--- src/rtl/tm1638_frame_scheduler.sv ---
// tm1638_frame_scheduler: schedules driver frames (update/refresh) and shares the SPI FIFO with an aux requester
//   i_Clk, i_Rst_n                 : clock (state on falling edge), synchronous active-low reset
//   i_Segments/i_Leds/i_Update     : user frame and capture strobe
//   o_Segments/o_Leds/o_Valid      : frame and start strobe to tm1638_driver
//   i_Drv_Data/i_Drv_Write         : driver FIFO write port
//   o_Drv_FIFO_Full                : back-pressure to driver (forced high outside a frame)
//   i_Aux_Data/i_Aux_Req/o_Aux_Ack : auxiliary word requester
//   i_SPI_FIFO_Full/o_SPI_Data/o_SPI_Write : shared SPI TX FIFO write port
//   o_Busy/o_Frame_Done/o_Error    : status
module tm1638_frame_scheduler #(
    parameter int REFRESH_CYCLES  = 1000000,
    parameter int WORDS_PER_FRAME = 33,
    parameter int AUX_BURST       = 4,
    parameter int TIMEOUT_CYCLES  = 4096
) (
    input  logic        i_Clk,
    input  logic        i_Rst_n,
    input  logic [63:0] i_Segments,
    input  logic [7:0]  i_Leds,
    input  logic        i_Update,
    output logic [63:0] o_Segments,
    output logic [7:0]  o_Leds,
    output logic        o_Valid,
    input  logic [16:0] i_Drv_Data,
    input  logic        i_Drv_Write,
    output logic        o_Drv_FIFO_Full,
    input  logic [16:0] i_Aux_Data,
    input  logic        i_Aux_Req,
    output logic        o_Aux_Ack,
    input  logic        i_SPI_FIFO_Full,
    output logic [16:0] o_SPI_Data,
    output logic        o_SPI_Write,
    output logic        o_Busy,
    output logic        o_Frame_Done,
    output logic        o_Error
);
    localparam int RW = (REFRESH_CYCLES > 1) ? $clog2(REFRESH_CYCLES) : 1;
    localparam int WW = $clog2(WORDS_PER_FRAME + 1);
    localparam int BW = $clog2(AUX_BURST + 1);
    localparam int TW = $clog2(TIMEOUT_CYCLES + 1);
    localparam logic [RW-1:0] REFRESH_LAST = RW'((REFRESH_CYCLES > 0) ? REFRESH_CYCLES - 1 : 0);
    localparam logic [WW-1:0] WORD_LAST    = WW'(WORDS_PER_FRAME - 1);
    localparam logic [BW-1:0] BURST_LAST   = BW'(AUX_BURST - 1);
    localparam logic [TW-1:0] TIMEOUT_LAST = TW'(TIMEOUT_CYCLES - 1);

    typedef enum logic [1:0] {IDLE, START, FRAME, AUX} state_t;

    state_t        state, state_next;
    logic [63:0]   stage_seg;
    logic [7:0]    stage_led;
    logic          pending;
    logic [RW-1:0] refresh_cnt;
    logic          last_grant_frame;
    logic [WW-1:0] word_cnt;
    logic [BW-1:0] burst_cnt;
    logic [TW-1:0] timeout_cnt;
    logic          frame_done;
    logic          go_frame, frame_last, timed_out;

    wire refresh_wrap = (REFRESH_CYCLES != 0) && (refresh_cnt == REFRESH_LAST);
    wire in_frame     = (state == START) || (state == FRAME);

    assign o_Busy       = state != IDLE;
    assign o_Frame_Done = frame_done && i_Rst_n;

    always_comb begin
        state_next      = state;
        o_Valid         = 1'b0;
        o_Aux_Ack       = 1'b0;
        o_SPI_Write     = 1'b0;
        o_SPI_Data      = '0;
        o_Drv_FIFO_Full = 1'b1;
        go_frame        = 1'b0;
        frame_last      = 1'b0;
        timed_out       = 1'b0;
        case (state)
            IDLE: begin
                // a pending frame yields to aux only when the frame had the last grant
                if (pending && (!last_grant_frame || !i_Aux_Req)) begin
                    state_next = START;
                    go_frame   = 1'b1;
                end else if (i_Aux_Req) begin
                    state_next = AUX;
                end
            end
            START: begin
                o_Valid         = 1'b1;
                o_SPI_Write     = i_Drv_Write;
                o_SPI_Data      = i_Drv_Write ? i_Drv_Data : '0;
                o_Drv_FIFO_Full = i_SPI_FIFO_Full;
                state_next      = FRAME;
            end
            FRAME: begin
                o_SPI_Write     = i_Drv_Write;
                o_SPI_Data      = i_Drv_Data;
                o_Drv_FIFO_Full = i_SPI_FIFO_Full;
                frame_last      = i_Drv_Write && (word_cnt == WORD_LAST);
                // a full FIFO is a legitimate stall, only an idle driver counts toward timeout
                timed_out       = !i_SPI_FIFO_Full && !i_Drv_Write && (timeout_cnt == TIMEOUT_LAST);
                if (frame_last || timed_out)
                    state_next = IDLE;
            end
            AUX: begin
                o_Aux_Ack   = i_Aux_Req && !i_SPI_FIFO_Full;
                o_SPI_Write = o_Aux_Ack;
                o_SPI_Data  = i_Aux_Data;
                if (!i_Aux_Req || (o_Aux_Ack && burst_cnt == BURST_LAST))
                    state_next = IDLE;
            end
            default: state_next = IDLE;
        endcase
        if (!i_Rst_n) begin
            state_next      = IDLE;
            o_Valid         = 1'b0;
            o_Aux_Ack       = 1'b0;
            o_SPI_Write     = 1'b0;
            o_SPI_Data      = '0;
            o_Drv_FIFO_Full = 1'b1;
        end
    end

    always_ff @(negedge i_Clk)
        state <= i_Rst_n ? state_next : IDLE;

    always_ff @(negedge i_Clk) begin
        if (!i_Rst_n) begin
            stage_seg        <= '0;
            stage_led        <= '0;
            o_Segments       <= '0;
            o_Leds           <= '0;
            pending          <= 1'b0;
            refresh_cnt      <= '0;
            last_grant_frame <= 1'b0;
            word_cnt         <= '0;
            burst_cnt        <= '0;
            timeout_cnt      <= '0;
            frame_done       <= 1'b0;
            o_Error          <= 1'b0;
        end else begin
            if (i_Update) begin
                stage_seg <= i_Segments;
                stage_led <= i_Leds;
            end
            if (REFRESH_CYCLES != 0)
                refresh_cnt <= refresh_wrap ? '0 : refresh_cnt + 1'b1;
            pending    <= i_Update || refresh_wrap || (pending && !go_frame);
            frame_done <= frame_last;
            if (go_frame) begin
                o_Segments <= stage_seg;
                o_Leds     <= stage_led;
            end
            if (state == IDLE)
                burst_cnt <= '0;
            else if (o_Aux_Ack)
                burst_cnt <= burst_cnt + 1'b1;
            if (state == START) begin
                word_cnt         <= '0;
                timeout_cnt      <= '0;
                last_grant_frame <= 1'b1;
            end
            if (state == FRAME) begin
                if (i_Drv_Write) begin
                    word_cnt    <= word_cnt + 1'b1;
                    timeout_cnt <= '0;
                end else if (!i_SPI_FIFO_Full) begin
                    timeout_cnt <= timeout_cnt + 1'b1;
                end
            end
            if (state == AUX && state_next == IDLE)
                last_grant_frame <= 1'b0;
            // driver writes outside a frame are dropped and flagged
            if (timed_out || (i_Drv_Write && !in_frame))
                o_Error <= 1'b1;
        end
    end
endmodule

--- config.mk ---
export PLATFORM = asap7
export DESIGN_NAME = tm1638_frame_scheduler
export DESIGN_NICKNAME = d
export VERILOG_FILES = /design/src/rtl/tm1638_frame_scheduler.sv
export SDC_FILE = /design/constraint.sdc
export NUM_CORES = 1
export LEC_CHECK = 0
export BUFFER_PORTS_ARGS = -buffer_cell BUFx2_ASAP7_75t_R
export CAP_MARGIN = 20
export CORE_MARGIN = 1
export CORE_UTILIZATION = 50
export CORNER = BC
export CTS_CLUSTER_SIZE = 12
export DETAILED_ROUTE_END_ITERATION = 16
export GPL_ROUTABILITY_DRIVEN = 1
export HOLD_SLACK_MARGIN = 2.0
export PLACE_DENSITY = 0.81
export REMOVE_ABC_BUFFERS = 1
export SKIP_LAST_GASP = 1
export SLEW_MARGIN = 20
export SYNTH_ARGS = -nofsm -noshare
export SYNTH_HDL_FRONTEND = slang
export SYNTH_SLANG_ARGS = --single-unit
--- constraint.sdc ---
# times in ps, capacitances in fF
create_clock -name i_Clk -period 190 [get_ports i_Clk]
set_input_delay 9.5 -clock i_Clk [delete_from_list [all_inputs] [get_ports i_Clk]]
set_output_delay 9.5 -clock i_Clk [all_outputs]
set_load 1 [all_outputs]
==> key figures, run 1 <==
Outcome
  • Outcome: finished with violations
  • Failing checks: negative setup slack

Timing
  • Endpoints failing hold: 0
  • Unrepaired setup endpoints after global routing: true
  • Worst hold slack: 44.8 ps
  • Clock skew: 5.88 ps
  • Final setup violation count: approximately 190
  • Worst slew pin tran: 92.2 ps
  • Pins Over Slew Limit: 0
  • Rel. slew slack: 71.2%
  • PnR worst setup slack: -131 ps
  • Final setup TNS: -8188 ps

Logic synthesis
  • Area share of the largest cell type after synthesis: 45.6%
  • Register area share after synthesis: 45.6%
  • Flops & latches, synth: 192
  • Top FF cell, synth: DFFLQNx1
  • Commonest cells post-synth: INVx1, DFFLQNx1, NAND2x1
  • Synthesized area: about 120 um^2
  • Area leader, netlist: DFFLQNx1
  • Top-count cell post-synth: INVx1
  • Synth cell types: 31
  • Post-synth ARST share: 0%
  • Syn avg cell area: ~0.12 um^2
  • Mapped Cells: 1006
  • Synth Warn #: 1
  • Dominant cells by area after synthesis: DFFLQNx1, OA211x2, NAND2x1, INVx1, BUFx2

Place
  • DP Wirelength: 1.77 mm
  • Pre-CTS WS: -80.3 ps
  • RePlAce Congestion: between 0.5 and 0.6
  • I/O Buffers: 207
  • Placed cell count: 1341

Final layout
  • Syn-to-layout area delta: 36.0%
  • Layout cell share with drive strength beyond 1: 48.4%
  • Non-filler cells, final: 1493
  • Fin util: 69.6%
  • Ant diodes: 0
  • Final nets: 1478

Clock tree
  • Clock slew at reported path FFs: between 15 and 20 ps
  • CTS Buf Count: 17
  • Clk sinks: 192
  • CTS Buffer Depth: 2
  • CTS H-tree depth: 4
  • CTS tree: built
  • Worst skew pair latency: 67 ps
  • Hold_buf cts: 0
  • Clock root cell: BUFx4

Setup path
  • CP Max Fanout: 8
  • Arrival @ worst endpoint: 312 ps
  • Crit start category: flip-flop
  • Crit. End Element: primary output
  • CP required: between 150 and 200 ps
  • Crit path kind: flip-flop to primary output

Drt
  • Vias: 9785
  • DR iter-0 viols: 208
  • DRC Markers: 0
  • DR WL/cell: 1.81 um
  • Vias per inst: 6.55
  • Antenna Violating Nets Remaining: 0
  • Final WL: 2.71 mm
  • First-pass DRT Iterations: 4

Power and ir drop
  • P_leak: 0.120 uW
  • Switch Pwr: 1270 uW
  • PD cells: 25400 nW/um^2
  • Sw Share: 30.0%
  • Worst vdd ir: 10.8 mV
  • Internal: 2970 uW
  • Power share of the clock group: 31.2%
  • Combinational share of power: 27.4%
  • Sequential share of power: 41.4%

Global route
  • Largest net degree at the start of global routing: 61
  • First-pass GRT wire length: ~4.3 mm
  • Vias in the first global route: 9101
  • Global route total overflow: 0
  • Total GRT Usage: about a tenth

Die
  • IO Pins: 208
  • Die W: about 18 um
  • Die Ht: between 15 and 20 um
  • Initial Utilization: 51.1%
  • Die area: 312 um^2
  • Rows: 57
  • Core area: 240 um^2

Min path
  • Worst Hold Class: flip-flop to flip-flop

Job
  • Max-cap viol count: 0
==> cell type report <==
class / instances / area [um^2]
inverters: 245 / 10.7
fillers: 1073 / 73.1
well taps: 114 / 3.32
flip-flops and latches: 192 / 56.0
clock buffers: 18 / 3.44
multi-input cells: 505 / 51.7
repair buffers: 405 / 37.8
clock inverters: 14 / 4.02
==> worst paths after layout <==
path | from | endpoint | slack [ps] | cells past startpoint
min reg2reg | stage_seg[16]$_SDFFE_NN0P_ | o_Segments[16]$_SDFFE_NN0P_ | 45 | 2
max | state[1]$_SDFF_NN0_ | o_SPI_Data[4] | -131 | 6
max reg2reg | state[0]$_SDFF_NN0_ | o_Segments[35]$_SDFFE_NN0P_ | -35 | 9
min | stage_seg[16]$_SDFFE_NN0P_ | o_Segments[16]$_SDFFE_NN0P_ | 45 | 2
==> cells by family after synthesis <==
| kind of cell | share of synthesized area [%] |
|---|---|
| buf+inv | 12.8 |
| simple gates | 21.1 |
| compound gates | 19.5 |
| flops | 45.6 |
| xor+xnor | 1.04 |
==> power by group through the flow <==
stage                     Combinational, uW  Sequential (uW)  Clock [uW]
final                                  1160             1750        1320
after floorplan                         602             1810           0
after global placement                  812             1810           0
after global routing                   1210             1760        1380
after CTS                              1070             1760        1330
after detailed placement                821             1810           0
==> placed cells by master, fill, tap and decap left out, drive strengths merged, types with 13 or more instances in the layout <==
cell    instances
OR3            18
OR4            13
AO21           13
AND2           28
NAND2         162
AND3           38
DFFLQN        192
BUF           423
AO32           19
INV           249
OA211         157
==> per-layer routing <==
metal	wire [um]	global-route usage [%]	share of wire [%]	up-vias
M3	1340	20.1	49	563
M7	0	0	0	-
M6	0	0	0	0
M2	1050	23.3	39	5146
M1	-	-	-	3962
M5	91	2.92	3.4	0
M4	229	2.81	8.5	114
==> through the flow <==
stage / area, um^2 / total power [uW]
finish: 167 / 4240
global route: 167 / 4350
floorplan: 118 / 2420
CTS: 163 / 4160
detailed placement: 145 / 2630
global placement: 145 / 2620
==> registers in the layout, indices dropped and copies added, names as in the netlist <==
name and flops:
o_Segments 64, stage_seg 64, refresh_cnt 20, timeout_cnt 13, o_Leds 8, stage_led 8, word_cnt 6, burst_cnt 3
state 2, frame_done 1, last_grant_frame 1, o_Error 1, pending 1
==> worst max-delay path, stage by stage, from the launching register on <==
cell	delay (ps)
DFFLQNx1	42
INVx1	10
AND2x2	20
AO21x2	26
AO32x1	26
AND2x2	15
BUFx3	12
==> timing repair <==
| item | 4_1_cts | 5_1_grt |
|---|---|---|
| setup endpoints to repair | 161 | 198 |
| setup buffers | 77 | 34 |
| hold endpoints to repair | 0 | 0 |
| resized for setup | 129 | 35 |
| pin swaps | 28 | 55 |
| cloned | 9 | 6 |
Power figures use the tool's default switching activity.
==> run 2: changes to the inputs <==
--- a/config.mk
+++ b/config.mk
@@ -10,11 +10,12 @@
 export CORE_MARGIN = 1
 export CORE_UTILIZATION = 50
 export CORNER = BC
+export CTS_CLUSTER_DIAMETER = 5
 export CTS_CLUSTER_SIZE = 12
 export DETAILED_ROUTE_END_ITERATION = 16
 export GPL_ROUTABILITY_DRIVEN = 1
 export HOLD_SLACK_MARGIN = 2.0
-export PLACE_DENSITY = 0.81
+export PLACE_DENSITY = 0.84
 export REMOVE_ABC_BUFFERS = 1
 export SKIP_LAST_GASP = 1
 export SLEW_MARGIN = 20
==> run 2 against run 1 <==
The flow still finishes with violations (negative setup slack). Non-clock buffer count up 2. Critical path depth unchanged. Power increased by 1.4%. Global-route usage is essentially flat. Largest power group unchanged. Largest cell class unchanged. Clock power up 5%.
==> key figures, run 2 (synthesized netlist as in run 1, its figures left out) <==
Global route
  • Total GRT Usage: 10.1%
  • Largest net degree at the start of global routing: 39
  • Vias in the first global route: about 9200
  • First-pass GRT wire length: between 4 and 5 mm
  • Global route total overflow: 0

Setup path
  • Arrival @ worst endpoint: roughly 310 ps
  • Worst setup path startpoint: state[1]$_SDFF_NN0_
  • Reg2reg start: state[0]$_SDFF_NN0_
  • Worst r2r path cells: 10
  • Crit path kind: flip-flop to primary output
  • CP Max Fanout: 8
  • Crit. End Element: primary output
  • CP required: 181 ps
  • Worst R2R Setup Slack: -44 ps
  • Crit start category: flip-flop

Place
  • I/O Buffers: 207
  • RePlAce Congestion: 0.558
  • DP Wirelength: 1.79 mm

Final layout
  • Ant diodes: 0
  • Syn-to-layout area delta: 36.0%
  • Final nets: 1479
  • Commonest cells after routing, fill and taps aside: BUFx3, INVx1, DFFLQNx1
  • Layout cell share with drive strength beyond 1: 48.0%
  • Regs by FF count: o_Segments: 64 flops, stage_seg: 64 flops, refresh_cnt: 20 flops
  • Commonest non-fill, non-tap cell in the layout: BUFx3
  • Fin util: 69.5%

Power and ir drop
  • Internal: around 3100 uW
  • Sequential share of power: roughly two fifths
  • P_leak: 0.121 uW
  • Combinational share of power: 27.0%
  • PD cells: 25800 nW/um^2
  • Switch Pwr: about 1200 uW
  • Worst vdd ir: 9.62 mV
  • Sw Share: 28.2%
  • Power share of the clock group: 32.2%

Drt
  • Final WL: 2.75 mm
  • Vias: 9749
  • Antenna Violating Nets Remaining: 0
  • First-pass DRT Iterations: 4
  • DRC Markers: 0
  • DR iter-0 viols: 203
  • Vias per inst: 6.53
  • DR WL/cell: roughly 1.8 um

Clock tree
  • Clock root cell: BUFx4
  • Clk sinks: roughly 190
  • CTS tree: built
  • CTS Buffer Depth: 2
  • Clock slew at reported path FFs: 15 ps
  • CTS H-tree depth: 4
  • Hold_buf cts: 0
  • Worst skew pair latency: 65 ps
  • CTS Buf Count: 17

Die
  • Initial Utilization: between 50% and 60%
  • Core area: 240 um^2
  • Die W: around 18 um
  • IO Pins: 208
  • Rows: 57
  • Die area: 312 um^2
  • Die Ht: about 18 um

Timing
  • Worst slew pin tran: 46.0 ps
  • PnR worst setup slack: -134 ps
  • Pins Over Slew Limit: 0
  • Final setup TNS: -8899 ps
  • Endpoints failing hold: 0
  • Worst hold slack: 47.3 ps
  • Final setup violation count: between 150 and 200
  • Rel. slew slack: a little under nine tenths
  • Clock skew: approximately 5.2 ps
  • Unrepaired setup endpoints after global routing: true

Min path
  • Worst Hold Class: flip-flop to flip-flop
  • Hold Path Depth: 2
  • Hold Startpoint: stage_seg[18]$_SDFFE_NN0P_

Outcome
  • Failing checks: negative setup slack
  • Outcome: finished with violations

Job
  • Max-cap viol count: 0
==> run 2: layout make-up <==
cell class                 count  area [um^2]
clock buffer                  21         4.39
clock inverter                11         2.86
fill                        1056         73.2
inverter                     245         10.7
multi-input combinational    504         51.5
sequential                   192         56.0
tap                          114         3.32
timing repair buffer         407         38.2
==> run 2: critical path, cell delays in order (launching register included) <==
cell and delay (ps):
DFFLQNx1 45, BUFx3 18, AND2x4 16, AO21x2 23
AO32x1 25, AND2x2 14, BUFx3 12
==> run 2: stage by stage <==
| stage | instances | cell area, um^2 | setup slack (ps) | total power [uW] |
|---|---|---|---|---|
| final | 1494 | 167 | -134 | 4300 |
| after global routing | 1494 | 167 | -141 | 4410 |
| after CTS | 1460 | 162 | -133 | 4200 |
| after detailed placement | 1346 | 145 | -86.2 | 2640 |
| after global placement | 1346 | 145 | -82.6 | 2630 |
| after floorplan | 939 | 118 | -332 | 2420 |
==> run 2: metal layers <==
layer	up-vias	wire, um	share of wire [%]	track usage (%)
M1	3962	-	-	-
M2	5082	1020	37	22.1
M3	580	1380	50	20.8
M4	125	228	8.3	2.79
M5	0	120	4.4	3.33
M6	0	0	0	0
M7	-	0	0	0
==> run 2: worst paths after layout <==
check | to
min reg2reg | o_Segments[18]$_SDFFE_NN0P_
max | o_SPI_Data[7]
max reg2reg | o_Segments[54]$_SDFFE_NN0P_
min | o_Segments[18]$_SDFFE_NN0P_
==> run 2: power groups by stage <==
stage | combinational (uW) | clock (uW) | sequential, uW
detailed placement | 824 | 0 | 1810
CTS | 1050 | 1390 | 1760
global route | 1210 | 1440 | 1760
floorplan | 602 | 0 | 1810
global placement | 815 | 0 | 1810
finish | 1160 | 1380 | 1760
==> run 2: what timing repair did <==
| item | in CTS | in global routing |
|---|---|---|
| cloned | 5 | 10 |
| gates resized for setup | 119 | 51 |
| hold endpoints to repair | 0 | 0 |
| setup endpoints to repair | 180 | 187 |
| setup buffers | 79 | 28 |
| pin swaps | 28 | 81 |
